## config.mk

```make
export PLATFORM = ihp-sg13g2
export DESIGN_NAME = proj_read_sched
export DESIGN_NICKNAME = d
export VERILOG_FILES = /design/src/rtl/tracklet_pkg.sv /design/src/rtl/rr_pick.sv /design/src/rtl/proj_read_sched.sv
export SDC_FILE = /design/constraint.sdc
export NUM_CORES = 1
export LEC_CHECK = 0
export BUFFER_PORTS_ARGS = -buffer_cell sg13g2_buf_2
export CORE_MARGIN = 20
export CORE_UTILIZATION = 42
export CTS_BUF_LIST = sg13g2_buf_4
export CTS_CLUSTER_DIAMETER = 40
export CTS_CLUSTER_SIZE = 4
export DETAILED_ROUTE_END_ITERATION = 16
export GPL_ROUTABILITY_DRIVEN = 0
export REMOVE_ABC_BUFFERS = 1
export SLEW_MARGIN = 5
export SYNTH_ARGS = -nofsm -noshare
export SYNTH_HDL_FRONTEND = slang
export SYNTH_SLANG_ARGS = --single-unit
```

## constraint.sdc

```tcl
create_clock -name clk_i -period 1.7 [get_ports clk_i]
set_input_delay 0 -clock clk_i [delete_from_list [all_inputs] [get_ports clk_i]]
set_output_delay 0 -clock clk_i [all_outputs]
set_load 0.02 [all_outputs]
```

## src/rtl/tracklet_pkg.sv

```systemverilog
// Shared widths and FSM encoding for the tracklet projection path.
package tracklet_pkg;

  localparam int unsigned BX_W        = 3;
  localparam int unsigned IDX_W       = 6;
  localparam int unsigned PROJ_ADDR_W = BX_W + IDX_W;
  localparam int unsigned PROJ_W      = 54;
  localparam int unsigned VMPROJ_W    = 13;

  typedef enum logic [1:0] {
    StIdle  = 2'd0,
    StScan  = 2'd1,
    StFlush = 2'd2
  } sched_state_e;

endpackage

```

## src/rtl/rr_pick.sv

```systemverilog
// Combinational rotating-priority arbiter: grants the first requester after ptr_i (cyclic).
module rr_pick #(
  parameter int unsigned NumReq = 4,
  parameter int unsigned IdxW   = 2
) (
  input  logic [NumReq-1:0] req_i,
  input  logic [IdxW-1:0]   ptr_i,
  output logic [IdxW-1:0]   gnt_o,
  output logic              any_o
);

  logic [IdxW-1:0] cand;

  // Walk offsets from farthest to nearest so the nearest requester wins.
  always_comb begin
    gnt_o = '0;
    cand  = '0;
    any_o = |req_i;
    for (int off = int'(NumReq); off >= 1; off--) begin
      cand = IdxW'((int'(ptr_i) + off) % int'(NumReq));
      if (req_i[cand]) begin
        gnt_o = cand;
      end
    end
  end

endmodule

```

## src/rtl/proj_read_sched.sv

```systemverilog
// Per-event round-robin read scheduler for the projection memories feeding the VM router.
module proj_read_sched
  import tracklet_pkg::*;
#(
  parameter int unsigned NumSrc = 4,
  parameter int unsigned CntW   = 7,
  parameter int unsigned RdLat  = 2,
  parameter int unsigned SrcW   = 2
) (
  input  logic                     clk_i,
  input  logic                     reset_i,
  input  logic                     start_i,
  input  logic [BX_W-1:0]          bx_i,
  input  logic [NumSrc*CntW-1:0]   nproj_i,
  output logic                     rd_en_o,
  output logic [PROJ_ADDR_W-1:0]   read_projection_o,
  output logic [SrcW-1:0]          src_sel_o,
  output logic                     proj_valid_o,
  output logic [SrcW-1:0]          proj_src_o,
  output logic                     busy_o,
  output logic                     done_o,
  output logic                     overrun_o
);

  localparam int unsigned MaxCnt = 64;

  sched_state_e           state_q;
  logic [CntW-1:0]        rem_q [NumSrc];
  logic [IDX_W-1:0]       idx_q [NumSrc];
  logic [SrcW-1:0]        ptr_q;
  logic [BX_W-1:0]        bx_q;
  logic [2:0]             flush_cnt_q;
  logic                   rd_en_q, busy_q, done_q, overrun_q;
  logic [SrcW-1:0]        src_sel_q;
  logic [PROJ_ADDR_W-1:0] rd_addr_q;
  logic [SrcW:0]          pipe_q [RdLat];

  logic [CntW-1:0]        cnt_clamped [NumSrc];
  logic [NumSrc-1:0]      req;
  logic [SrcW-1:0]        gnt;
  logic                   any_req;

  always_comb begin
    for (int i = 0; i < int'(NumSrc); i++) begin
      cnt_clamped[i] = (nproj_i[i*CntW +: CntW] > CntW'(MaxCnt)) ? CntW'(MaxCnt)
                                                                : nproj_i[i*CntW +: CntW];
      req[i]         = (rem_q[i] != '0);
    end
  end

  rr_pick #(
    .NumReq (NumSrc),
    .IdxW   (SrcW)
  ) u_rr_pick (
    .req_i (req),
    .ptr_i (ptr_q),
    .gnt_o (gnt),
    .any_o (any_req)
  );

  always_ff @(posedge clk_i or posedge reset_i) begin
    if (reset_i) begin
      state_q     <= StIdle;
      ptr_q       <= '0;
      bx_q        <= '0;
      flush_cnt_q <= '0;
      rd_en_q     <= 1'b0;
      busy_q      <= 1'b0;
      done_q      <= 1'b0;
      overrun_q   <= 1'b0;
      src_sel_q   <= '0;
      rd_addr_q   <= '0;
      for (int i = 0; i < int'(NumSrc); i++) begin
        rem_q[i] <= '0;
        idx_q[i] <= '0;
      end
    end else begin
      done_q    <= 1'b0;
      overrun_q <= 1'b0;
      rd_en_q   <= 1'b0;
      // A start always (re)loads; outside IDLE it aborts the running event.
      if (start_i) begin
        overrun_q <= (state_q != StIdle);
        state_q   <= StScan;
        busy_q    <= 1'b1;
        bx_q      <= bx_i;
        ptr_q     <= SrcW'(NumSrc - 1);
        for (int i = 0; i < int'(NumSrc); i++) begin
          rem_q[i] <= cnt_clamped[i];
          idx_q[i] <= '0;
        end
      end else begin
        unique case (state_q)
          StIdle: busy_q <= 1'b0;
          StScan: begin
            if (any_req) begin
              rd_en_q    <= 1'b1;
              src_sel_q  <= gnt;
              rd_addr_q  <= {bx_q, idx_q[gnt]};
              rem_q[gnt] <= rem_q[gnt] - CntW'(1);
              idx_q[gnt] <= idx_q[gnt] + IDX_W'(1);
              ptr_q      <= gnt;
            end else begin
              state_q     <= StFlush;
              flush_cnt_q <= 3'(RdLat - 1);
            end
          end
          StFlush: begin
            if (flush_cnt_q == '0) begin
              done_q  <= 1'b1;
              state_q <= StIdle;
            end else begin
              flush_cnt_q <= flush_cnt_q - 3'd1;
            end
          end
          default: state_q <= StIdle;
        endcase
      end
    end
  end

  // Aligns the read strobe and source tag with data returning from the memories.
  always_ff @(posedge clk_i or posedge reset_i) begin
    if (reset_i) begin
      for (int i = 0; i < int'(RdLat); i++) begin
        pipe_q[i] <= '0;
      end
    end else begin
      pipe_q[0] <= {rd_en_q, src_sel_q};
      for (int i = 1; i < int'(RdLat); i++) begin
        pipe_q[i] <= pipe_q[i-1];
      end
    end
  end

  assign rd_en_o           = rd_en_q;
  assign read_projection_o = rd_addr_q;
  assign src_sel_o         = src_sel_q;
  assign proj_valid_o      = pipe_q[RdLat-1][SrcW];
  assign proj_src_o        = pipe_q[RdLat-1][SrcW-1:0];
  assign busy_o            = busy_q;
  assign done_o            = done_q;
  assign overrun_o         = overrun_q;

endmodule

```

**Yosys cells after proc, flatten, opt, wreduce, memory -nomap -nowiden**

Index checks and enable logic that the tools add are counted.
W data, S select, Z words.

- Flip-flop bits (word level): 83
- Input bits: 34
- Output and inout bits: 18
- Logic and storage cells: 116

- $add $sub $neg: 7
- Magnitude comparators: 10
- Eq/ne operators: 7
- Muxes and demuxes: 53
- Bitwise logic cells: 2
- Reduce and logical (&&, ||, !) cells: 17

Operator list:

| operator | number |
|---|---|
| $mux W28 | 3 |
| $mux W24 | 3 |
| $mux W7 | 7 |
| $bwmux W28 | 1 |
| $gt A7 B7 Y1 const B | 4 |
| $reduce_bool A7 Y1 | 4 |
| $bwmux W24 | 1 |
| $mux W2 | 10 |
| $mux W6 | 3 |
| $bmux W7 S2 | 1 |
| $demux W7 S2 | 1 |
| $mux W1 | 13 |
| $bmux W6 S2 | 1 |
| $demux W6 S2 | 1 |
| $lt A2 B3 Y1 const B | 4 |
| $reduce_bool A2 Y1 | 5 |
| $bmux W1 S2 | 4 |
| $sub A7 B1 Y7 const B | 1 |
| $add A6 B1 Y6 const B | 1 |
| $mux W3 | 2 |
| $ne A2 B2 Y1 const B | 3 |
| $ne A3 B3 Y1 const B | 2 |
| $pmux W2 S3 | 1 |
| $pmux W3 S2 | 1 |
| other kinds (16) | 19 |

**Depth between registers and ports, before layout**

Gate-level depths: netlist (run 1).

- Depth in word-level cells: 16
- Depth in mapped cells: 12

**Modules after synthesis**

From an unflattened synthesis (run 1), not the netlist that was laid out.

- Cells, all modules: 382
- Area, all modules: 7,320.7 um2

Modules (own cells, without submodules):

| module | times used | cells each | area each (um2) | seq. area each (um2) |
|---|---|---|---|---|
| proj_read_sched | 1 | 367 | 7,179.2 | 4,066.1 |
| rr_pick | 1 | 15 | 141.5 | 0.0 |

**Least setup slack after synthesis (run 1)**

OpenSTA, ideal clock, no wires.

- Path kind: register to register
- Start point: register rem_q[0] (netlist bit)
- End point: register idx_q[4] (netlist bit)
- Library setup time: 0.121 ns
- Arrival: 1.700 ns
- Required time: 1.579 ns
- Setup slack: -0.121 ns
- Stages on the path, launching flop included: 12
- Buffers on the path: 3
- Period minus slack after synthesis: 1.821 ns
- Cells stage by stage: dfrbpq_1 nor4_2 a21oi_2 or3_1 buf_2 buf_4 a21oi_1 a221oi_1 buf_2 nor4_2 a221oi_1 or3_1

- Cells in the longest elaborated chain, start to end: 16
- Elaborated cells between the ends (all ways): 30

RTL lines:

| item | RTL line | RTL |
|---|---|---|
| start, declared | proj_read_sched.sv:28 | `logic [CntW-1:0] rem_q [NumSrc];` |
| start signal, assigned by index | proj_read_sched.sv:89 | `rem_q[i] <= cnt_clamped[i];` |
| start signal, assigned by index | proj_read_sched.sv:100 | `rem_q[gnt] <= rem_q[gnt] - CntW'(1);` |
| $reduce_bool A7 Y1 * | proj_read_sched.sv:47 | `req[i] = (rem_q[i] != '0);` |
| $bmux W1 S2 | rr_pick.sv:21 | `if (req_i[cand]) begin` |
| $mux W1 (implied by the code) | rr_pick.sv:21 |  |
| $mux W2 (4 in a row) | rr_pick.sv:21 |  |
| $not A2 Y3 (implied by the code) | proj_read_sched.sv:101 | `idx_q[gnt] <= idx_q[gnt] + IDX_W'(1);` |
| $bmux W6 S2 (tied with other cells) | proj_read_sched.sv:101 |  |
| $mux W6 (implied by the code) or $logic_and A1 B1 Y1 (tied branches) | proj_read_sched.sv:101 |  |
| $mux W6 (implied by the code) | proj_read_sched.sv:101 |  |
| $add A6 B1 Y6 or $demux W6 S2 (tied branches) | proj_read_sched.sv:101 |  |
| $bwmux W24 | proj_read_sched.sv:101 |  |
| $mux W24 | proj_read_sched.sv:96 | `if (any_req) begin` |
| $mux W24 | proj_read_sched.sv:93 | `unique case (state_q)` |
| $mux W24 | proj_read_sched.sv:82 | `if (start_i) begin` |
| end signal, assigned by index | proj_read_sched.sv:101 |  |
| end, declared | proj_read_sched.sv:29 | `logic [IDX_W-1:0] idx_q [NumSrc];` |

Every way passes the cells marked *; elsewhere a longest branch is shown, timed or not. The select of a mux whose other input is x is not followed.
A chain may end at the register's enable or synchronous reset.

**Worst setup path in the final report (run 1)**

- Start point: register rem_q[17] (netlist bit)
- End point: register idx_q[3] (netlist bit)

The elaborated chain is that of the path after synthesis.

==> results of run 1 <==
worst paths after layout:
| path | endpoint | slack, ns | depth (start not counted) |
|---|---|---|---|
| max in group asynchronous | rem_q[13] | 1.10 | 4 |
| worst max register to register | idx_q[3] | -0.25 | 13 |
| worst min-delay path | rem_q[24] | 0.04 | 3 |
| min in group asynchronous | idx_q[11] | 0.06 | 2 |
| worst max-delay path | idx_q[3] | -0.25 | 13 |
| worst min register to register | proj_src_o[1] | 0.20 | 0 |
per-layer routing:
metal / GRT usage [%] / part of all wire (%) / vias to the layer above
Metal1: - / - / 2717
Metal2: 23.4 / 51 / 2555
Metal3: 13.6 / 41 / 294
Metal4: 0.857 / 7.9 / 3
Metal5: 0 / 0.085 / -
kinds of logic after synthesis:
group | count (synthesis)
AOI/OAI and AO/OA | 155
xor gates and xnor gates | 10
buffers and inverters | 65
DFF | 83
muxes | 26
and+or+nand+nor | 191
layout make-up:
cell class,instances,area (µm²)
clock inverter,13,70.8
clock buffer,17,247
inverter,22,120
timing repair buffer,360,3550
fill,1027,7550
multi-input combinational,382,4460
sequential,83,4070
cells in the mapped netlist:
cell type	n	area share (%)
a22oi_1	23	2.9
nand2b_1	7	0.73
nor2b_1	4	0.42
a21oi_2	2	0.33
inv_1	22	1.4
nor2_1	29	2.4
and2_1	9	0.94
xnor2_1	5	0.83
nand4_1	13	1.6
mux4_1	2	0.87
nand2_1	28	2.3
buf_4	3	0.50
buf_1	28	2.3
or4_1	3	0.50
a21o_1	13	1.9
o21ai_1	61	6.4
nor4_1	21	2.6
or2_1	6	0.62
dfrbpq_1	83	47
and4_1	10	1.7
xor2_1	5	0.83
mux2_1	24	5.0
nand3b_1	4	0.58
and3_1	1	0.15
nor4_2	8	2.0
nor3_2	1	0.19
a21oi_1	39	4.1
nor3_1	25	2.6
a221oi_1	17	2.8
nor2_2	2	0.25
buf_8	1	0.27
buf_2	11	1.1
nand3_1	17	1.8
or3_1	3	0.44
flip-flops by register name (all words and copies together), names as in the netlist:
signal,cells
busy_o,1
flush_cnt_q,3
pipe_q,3
read_projection_o,9
src_sel_o,2
rd_en_o,1
proj_valid_o,1
proj_src_o,2
state_q,2
idx_q,24
ptr_q,2
done_o,1
rem_q,28
bx_q,3
overrun_o,1
metrics by stage:
step	hold slack [ns]	TNS (ns)	area (µm²)	setup WS, ns	std cells
4_1_cts	0.0220	-5.47	12100	-0.176	853
5_1_grt	0.0192	-13.48	12500	-0.363	877
3_3_place_gp	0.176	-7.18	10500	-0.227	752
3_5_place_dp	0.183	-9.79	10500	-0.314	752
2_1_floorplan	0.0587	-18.99	8340	-0.517	487
6_report	0.0368	-7.96	12500	-0.253	877
worst max-delay path: stages (launching register included):
cell and delay (ns):
dfrbpq_2 0.20, nor4_2 0.13, buf_2 0.12, buf_1 0.09, nand2_2 0.07, a21o_1 0.13
mux2_2 0.16, buf_8 0.10, buf_1 0.07, nor4_2 0.22, buf_2 0.15, or2_1 0.12
nand4_1 0.17, nand3b_1 0.09
repair_timing:
item / CTS / global route
hold endpoints to repair: 30 / 0
pin swaps: 72 / 50
hold buffers: 31 / 0
setup buffers: 43 / 31
endpoints found under the setup margin: 60 / 66
gates resized for setup: 71 / 47
==> reports/metrics.csv, run 1 <==
stage;metric;value;unit
outcome;outcome;finished with violations;
outcome;failing checks;fanout limit, setup timing;
finish;share of layout cells above drive strength 1;25.2;%
floorplanning;Ports;52;
timing;final slew viol count;0;
detailed_routing;post-route ant nets;0;
clock_tree;clk sink count;83;
detailed_routing;wl on Metal2;12000;µm
timing;Worst Clk Skew;0.0129;ns
critical_path;CP Data Arrival Time;2.12;ns
clock_tree;Clock Tree Buf Depth;2;
timing;max-fanout violation count;1;
detailed_routing;vias post-DR;5569;
clock_tree;clk slew on worst S/H paths;0.05;ns
global_route;largest net degree at the start of global routing;17;
global_route;vias in the first global route;5459;
synth;post-synthesis simple-gate area fraction;21.8;%
critical_path;CP Launch Point;rem_q[17];
synth;largest family of logic cells by synthesized area;simple AND/OR/NAND/NOR gates;
finish;post-layout util;62.4;%
global_route;final global-route overflow total;0;
synth;syn avg cell area;16.4;µm²
placement;Port-buffer cells;51;
critical_path;Worst setup EP type;register;
detailed_routing;DR iter-0 viols;462;
critical_path;critical path class;register to register;
clock_tree;TritonCTS buffer count;17;
timing;Final Cycle Share;115;%
clock_tree;H-tree Lvls;4;
detailed_routing;WL final;23600;µm
finish;Area growth syn-to-layout;43.7;%
synth;#FFs+latches synth;83;
global_route;gr usage total;9.15;%
flow_run;max cap viols;0;
floorplanning;site row count;37;
detailed_routing;DRC viols;0;
worst_hold_path;min-delay src;nproj_i[6];
clock_tree;CTS tree;done;
finish;most common cell after layout, fill and taps aside;buf_1;
timing;RSZ-0062 raised after global routing;yes;
finish;Final nets;900;
floorplanning;n_taps;0;
finish;Antenna Cells;0;
worst_hold_path;hold crit path type;primary input to register;
timing;Slew @ Worst Pin;0.425;ns
floorplanning;Die X;184;µm
synth;unique cell type count in the Yosys netlist;34;
clock_tree;Clock Latency Late Sink;0.29;ns
timing;fin crit period;1.95;ns
synth;Seq/Total Area, Yosys;46.7;%
timing;Final Hold Fails;0;
timing;Max-slew headroom;83.1;%
detailed_routing;wire length on Metal3;9750;µm
finish;most frequent cells in the layout;196 x buf_1, 99 x buf_2, 79 x dfrbpq_1;
timing;final setup fails;55;
critical_path;Critical Path RT;1.86;ns
floorplanning;Die Area;0.0339;mm²
detailed_routing;Metal4 wire length;1860;µm
floorplanning;Std-Cell Core Area;0.0201;mm²
detailed_routing;vias per inst;6.35;
synth;complex-gate fraction of the synthesized area;18.3;%
clock_tree;root buf cell;buf_4;
placement;post-DP HPWL;17200;µm
synth;Mapped Area;0.00871;mm²
critical_path;R2R Path Start;rem_q[17];
critical_path;CP startpoint kind;register;
floorplanning;Die H;184;µm
synth;XOR/XNOR Fraction of Synth Area;1.67;%
synth;Cells after Synth;530;
detailed_routing;First-pass DRT Iterations;5;
synth;Warnings, synthesis;1;
synth;mux share of post-synthesis cell area;5.87;%
global_route;initial antenna violation count;0;
timing;Max Clk Rate;0.512;GHz
floorplanning;initial core utilization;43.4;%
global_route;first-pass GRT wire length;35900;µm
timing;fin worst setup slack;-0.253;ns
detailed_routing;Wirelength per Cell;26.9;µm
critical_path;critical-path maximum fanout;6;
Power of run 1 is not shown: default switching activity piles up to over one toggle a cycle in this logic, so the estimate is an artifact.
==> inputs of run 2 (changes only) <==
--- a/config.mk
+++ b/config.mk
@@ -7,12 +7,14 @@
 export LEC_CHECK = 0
 export BUFFER_PORTS_ARGS = -buffer_cell sg13g2_buf_2
 export CORE_MARGIN = 20
-export CORE_UTILIZATION = 42
+export CORE_UTILIZATION = 50
 export CTS_BUF_LIST = sg13g2_buf_4
 export CTS_CLUSTER_DIAMETER = 40
 export CTS_CLUSTER_SIZE = 4
 export DETAILED_ROUTE_END_ITERATION = 16
 export GPL_ROUTABILITY_DRIVEN = 0
+export PLACE_DENSITY = 0.74
+export RECOVER_POWER = 50
 export REMOVE_ABC_BUFFERS = 1
 export SLEW_MARGIN = 5
 export SYNTH_ARGS = -nofsm -noshare
==> run 2 against run 1 <==
  * The flow still finishes with violations (fanout limit, setup timing)
  * Global-route usage is 2.5 points higher
  * First-iteration DRC count is 42% higher
  * Register-to-register slack worse by 0.22 ns
  * Worst hold slack worse by 0.011 ns
  * Fmax is 9.9% lower
  * Critical path type unchanged
  * Critical endpoint is now rem_q[26]
  * Highest routed layer unchanged
==> reports/metrics.csv, run 2 (synthesized netlist as in run 1, its figures left out) <==
stage;metric;value;unit
finish;final std cells w/o fill;881;
flow_run;max cap viols;0;
finish;max reg flops;28;
clock_tree;root buf cell;buf_4;
outcome;outcome;finished with violations;
global_route;first-pass GRT wire length;39000;µm
critical_path;critical path class;register to register;
timing;Final Hold Fails;0;
placement;Placement Setup Slack;-0.248;ns
detailed_routing;DR iter-0 viols;658;
clock_tree;Clock Tree Buf Depth;2;
clock_tree;CTS tree;done;
clock_tree;Clock Latency Late Sink;0.30;ns
finish;Final nets;904;
outcome;failing checks;fanout limit, setup timing;
global_route;vias in the first global route;5684;
critical_path;Critical Path RT;1.86;ns
detailed_routing;wire length on Metal3;10700;µm
timing;fin crit period;2.17;ns
finish;share of layout cells above drive strength 1;26.6;%
detailed_routing;post-route ant nets;0;
timing;Max Clk Rate;0.461;GHz
timing;Max-slew headroom;87.0;%
global_route;largest net degree at the start of global routing;17;
floorplanning;Std-Cell Core Area;0.0169;mm²
floorplanning;Die H;172;µm
timing;Worst Clk Skew;0.0139;ns
worst_hold_path;hold crit path type;primary input to register;
finish;Area growth syn-to-layout;45.0;%
clock_tree;clk slew on worst S/H paths;0.06;ns
clock_tree;TritonCTS buffer count;17;
finish;Antenna Cells;0;
detailed_routing;vias per inst;7.26;
timing;fin worst setup slack;-0.468;ns
timing;setup_tns;-16.34;ns
finish;Fillers;633;
placement;post-DP HPWL;16700;µm
timing;Slew @ Worst Pin;0.327;ns
floorplanning;n_taps;0;
detailed_routing;wl on Metal2;12900;µm
floorplanning;site row count;34;
detailed_routing;Metal4 wire length;5750;µm
detailed_routing;vias post-DR;6398;
critical_path;CP Data Arrival Time;2.33;ns
critical_path;Worst setup EP type;register;
critical_path;CP startpoint kind;register;
timing;RSZ-0062 raised after global routing;yes;
worst_hold_path;Hold Path Stages;3;
global_route;initial antenna violation count;0;
placement;cell total after placement;748;
global_route;gr usage total;11.6;%
floorplanning;Die X;172;µm
timing;final setup fails;59;
timing;max-fanout violation count;1;
detailed_routing;DRC viols;0;
clock_tree;clk sink count;83;
finish;most common cell after layout, fill and taps aside;buf_1;
placement;Port-buffer cells;51;
critical_path;critical-path maximum fanout;5;
detailed_routing;Wirelength per Cell;33.6;µm
timing;Final Cycle Share;128;%
detailed_routing;WL final;29600;µm
global_route;final global-route overflow total;0;
floorplanning;initial core utilization;51.6;%
critical_path;R2R depth;12;
floorplanning;Ports;52;
floorplanning;Die Area;0.0296;mm²
finish;Biggest register;rem_q;
timing;final slew viol count;0;
finish;most frequent cells in the layout;190 x buf_1, 107 x buf_2, 75 x dfrbpq_1;
detailed_routing;First-pass DRT Iterations;6;
clock_tree;H-tree Lvls;4;
==> run 2: repair_timing <==
item,4_1_cts,5_1_grt
hold buffers,31,0
pin swaps,73,68
endpoints found under the hold margin,30,0
setup buffers,43,37
gates cloned,0,0
setup endpoints to repair,59,68
resized for setup,75,67
==> run 2: layout make-up <==
| cell class | count | area [µm²] | area share [%] |
|---|---|---|---|
| flip-flops and latches | 83 | 4080 | 32.3 |
| multi-input cells | 382 | 4490 | 35.5 |
| clock buffers | 17 | 247 | 1.95 |
| inverters | 22 | 120 | 0.948 |
| repair buffers | 364 | 3630 | 28.7 |
| clock inverters | 13 | 70.8 | 0.560 |
==> run 2: per-stage QoR <==
stage          util (%)  hold WS [ns]  cell area (µm²)
6_report           74.7        0.0263            12600
5_1_grt            74.7        0.0110            12600
4_1_cts            71.3       0.00941            12100
3_5_place_dp       62.3         0.179            10500
3_3_place_gp       62.3         0.170            10500
2_1_floorplan         -        0.0587             8340
==> run 2: routing by layer <==
layer,vias up,share of wire [%],track usage [%]
Metal1,2740,-,-
Metal2,2878,43,29.9
Metal3,734,36,16.1
Metal4,46,19,2.49
Metal5,-,0.91,0
==> run 2: worst paths after layout <==
kind / from / endpoint / slack (ns)
min: nproj_i[6] / rem_q[24] / 0.03
max: rem_q[16] / rem_q[26] / -0.47
max reg2reg: rem_q[16] / rem_q[26] / -0.47
max in group asynchronous: reset_i / rem_q[17] / 1.03
min reg2reg: pipe_q[5] / proj_valid_o / 0.19
min in group asynchronous: reset_i / idx_q[17] / 0.10
==> run 2: worst max-delay path: stages (launching register included) <==
cell and delay (ns):
dfrbpq_1 0.21, nor4_2 0.19, buf_2 0.13, and4_1 0.15, or3_2 0.15, buf_2 0.12
buf_8 0.08, a21oi_1 0.13, a221oi_1 0.23, a22oi_1 0.25, xor2_1 0.17, buf_1 0.11
o21ai_1 0.11
Power of run 2 is left out for the same reason.
==> inputs of run 3 (changes only) <==
--- a/config.mk
+++ b/config.mk
@@ -13,6 +13,7 @@
 export CTS_CLUSTER_SIZE = 4
 export DETAILED_ROUTE_END_ITERATION = 16
 export GPL_ROUTABILITY_DRIVEN = 0
+export GPL_TIMING_DRIVEN = 0
 export PLACE_DENSITY = 0.74
 export RECOVER_POWER = 50
 export REMOVE_ABC_BUFFERS = 1
==> run 3 against run 2 <==
  * The flow still finishes with violations (fanout limit, setup timing)
  * Cell area up 0.42%
  * Register-to-register slack lost 0.23 ns
  * Routed wire length increased by 8.2%
  * Sequential share of layout area decreased by 0.077 points
  * Via count increased by 4.7%
  * Cell count fell by 3.9%
  * Critical path depth is 2 higher
  * Utilization increased by 0.31 points
  * Clock-buffer cell count is the same
  * Die area stayed put
==> reports/metrics.csv, run 3 (synthesized netlist as in run 1, its figures left out) <==
stage;metric;value;unit
outcome;outcome;finished with violations;
outcome;failing checks;fanout limit, setup timing;
timing;Final Hold Fails;0;
placement;post-DP HPWL;15000;µm
detailed_routing;post-route ant nets;0;
clock_tree;Clock Latency Late Sink;0.31;ns
detailed_routing;Wirelength per Cell;37.9;µm
clock_tree;root buf cell;buf_4;
timing;final slew viol count;0;
floorplanning;Std-Cell Core Area;0.0169;mm²
flow_run;max cap viols;0;
finish;Antenna Cells;0;
finish;most frequent cells in the layout;168 x buf_1, 81 x buf_2, 71 x dfrbpq_1;
placement;placed inst area;0.00929;mm²
detailed_routing;First-pass DRT Iterations;5;
timing;fin crit period;2.40;ns
global_route;vias in the first global route;5650;
floorplanning;initial core utilization;51.6;%
timing;Worst Clk Skew;0.0155;ns
floorplanning;Die X;172;µm
critical_path;CP max stage delay;0.30;ns
global_route;gr usage total;12.1;%
floorplanning;n_taps;0;
timing;Max Clk Rate;0.417;GHz
critical_path;critical-path maximum fanout;8;
timing;Slew @ Worst Pin;0.351;ns
clock_tree;TritonCTS buffer count;17;
finish;design area;0.0127;mm²
critical_path;critical path class;register to register;
critical_path;CP Data Arrival Time;2.56;ns
critical_path;Critical Path RT;1.87;ns
finish;max reg flops;28;
detailed_routing;DRC viols;0;
detailed_routing;vias post-DR;6698;
finish;most common cell after layout, fill and taps aside;buf_1;
clock_tree;H-tree Lvls;4;
floorplanning;site row count;34;
critical_path;crit path max-delay cell type;a221oi_1;
critical_path;Critical Path Most Common Cell;buf_2;
finish;Fillers;595;
timing;RSZ-0062 raised after global routing;yes;
critical_path;CP startpoint kind;register;
worst_hold_path;hold crit path type;primary input to register;
worst_hold_path;min-delay src;nproj_i[6];
detailed_routing;DR iter-0 viols;907;
finish;Biggest register;rem_q;
clock_tree;clk sink count;83;
global_route;largest net degree at the start of global routing;17;
timing;Max-slew headroom;86.0;%
clock_tree;CTS tree;done;
finish;post-layout util;75.1;%
timing;max-fanout violation count;1;
timing;fin worst setup slack;-0.697;ns
critical_path;Worst setup EP type;register;
finish;Final nets;870;
timing;final setup fails;60;
clock_tree;Clock Tree Buf Depth;2;
global_route;first-pass GRT wire length;39900;µm
timing;Final Cycle Share;141;%
critical_path;R2R Path Start;rem_q[16];
global_route;final global-route overflow total;0;
floorplanning;Ports;52;
critical_path;CP cell instances;nor4_2 -> buf_2 -> a21oi_2 -> a22oi_1 -> buf_2 -> buf_8 -> nand3b_1 -> a221oi_1 -> nor4_2 -> buf_2 -> buf_8 -> buf_1 -> a221oi_1 -> nand3b_1;
detailed_routing;WL final;32100;µm
detailed_routing;vias per inst;7.91;
floorplanning;Die H;172;µm
critical_path;CP Launch Point;rem_q[16];
finish;share of layout cells above drive strength 1;27.6;%
finish;Area growth syn-to-layout;45.6;%
placement;Port-buffer cells;51;
clock_tree;clk slew on worst S/H paths;0.05;ns
floorplanning;Die Area;0.0296;mm²
global_route;initial antenna violation count;0;
-- run 3: cell types whose count changed in the layout (fill, tap and decap cells not counted), sizes merged --
cell / delta
buf: -35
dlygate4sd3: +1
-- run 3: area by class of cell --
type / count / area [µm²] / share of cell area, %
Multi-Input combinational cell: 382 / 4500 / 35.5
Clock buffer: 17 / 247 / 1.95
Clock inverter: 13 / 70.8 / 0.558
Timing Repair Buffer: 330 / 3660 / 28.8
Inverter: 22 / 120 / 0.944
Sequential cell: 83 / 4090 / 32.2
-- run 3: metrics by stage --
| stage | worst slack (ns) | setup TNS, ns | hold WS [ns] | std cells |
|---|---|---|---|---|
| 2_1_floorplan | -0.517 | -18.99 | 0.0587 | 487 |
| 5_1_grt | -0.689 | -26.13 | 0.0134 | 847 |
| 3_3_place_gp | -1.73 | -115.88 | 0.163 | 538 |
| 6_report | -0.697 | -24.85 | 0.0325 | 847 |
| 3_5_place_dp | -1.02 | -43.10 | 0.175 | 605 |
| 4_1_cts | -0.247 | -7.57 | 0.0276 | 790 |
-- run 3: worst max-delay path: cells and delay by family (launching register included) --
family | cells | cell delay [ns]
AOI/OAI and AO/OA | 4 | 0.73
buffers and inverters | 6 | 0.77
DFF | 1 | 0.20
and+or+nand+nor | 4 | 0.56
-- run 3: layer usage --
| metal | vias up | global-route usage (%) | wire [µm] |
|---|---|---|---|
| Metal5 | - | 0 | 600 |
| Metal4 | 143 | 3.94 | 6860 |
| Metal3 | 916 | 16.5 | 11600 |
| Metal2 | 2983 | 30.1 | 13100 |
| Metal1 | 2656 | - | - |
-- run 3: what timing repair did --
action | in CTS | in global routing
endpoints found under the setup margin | 60 | 64
hold buffers | 32 | 0
resized for setup | 153 | 74
pin swaps | 80 | 81
setup buffers | 128 | 75
hold endpoints to repair | 31 | 0
-- run 3: final timing paths --
| kind | to | slack (ns) | cells past startpoint |
|---|---|---|---|
| min | rem_q[25] | 0.03 | 4 |
| max in group asynchronous | idx_q[23] | 0.92 | 6 |
| min in group asynchronous | idx_q[4] | 0.27 | 4 |
| max reg2reg | idx_q[3] | -0.70 | 14 |
| max | idx_q[3] | -0.70 | 14 |
| min reg2reg | proj_valid_o | 0.20 | 0 |
Power of run 3 is left out for the same reason.
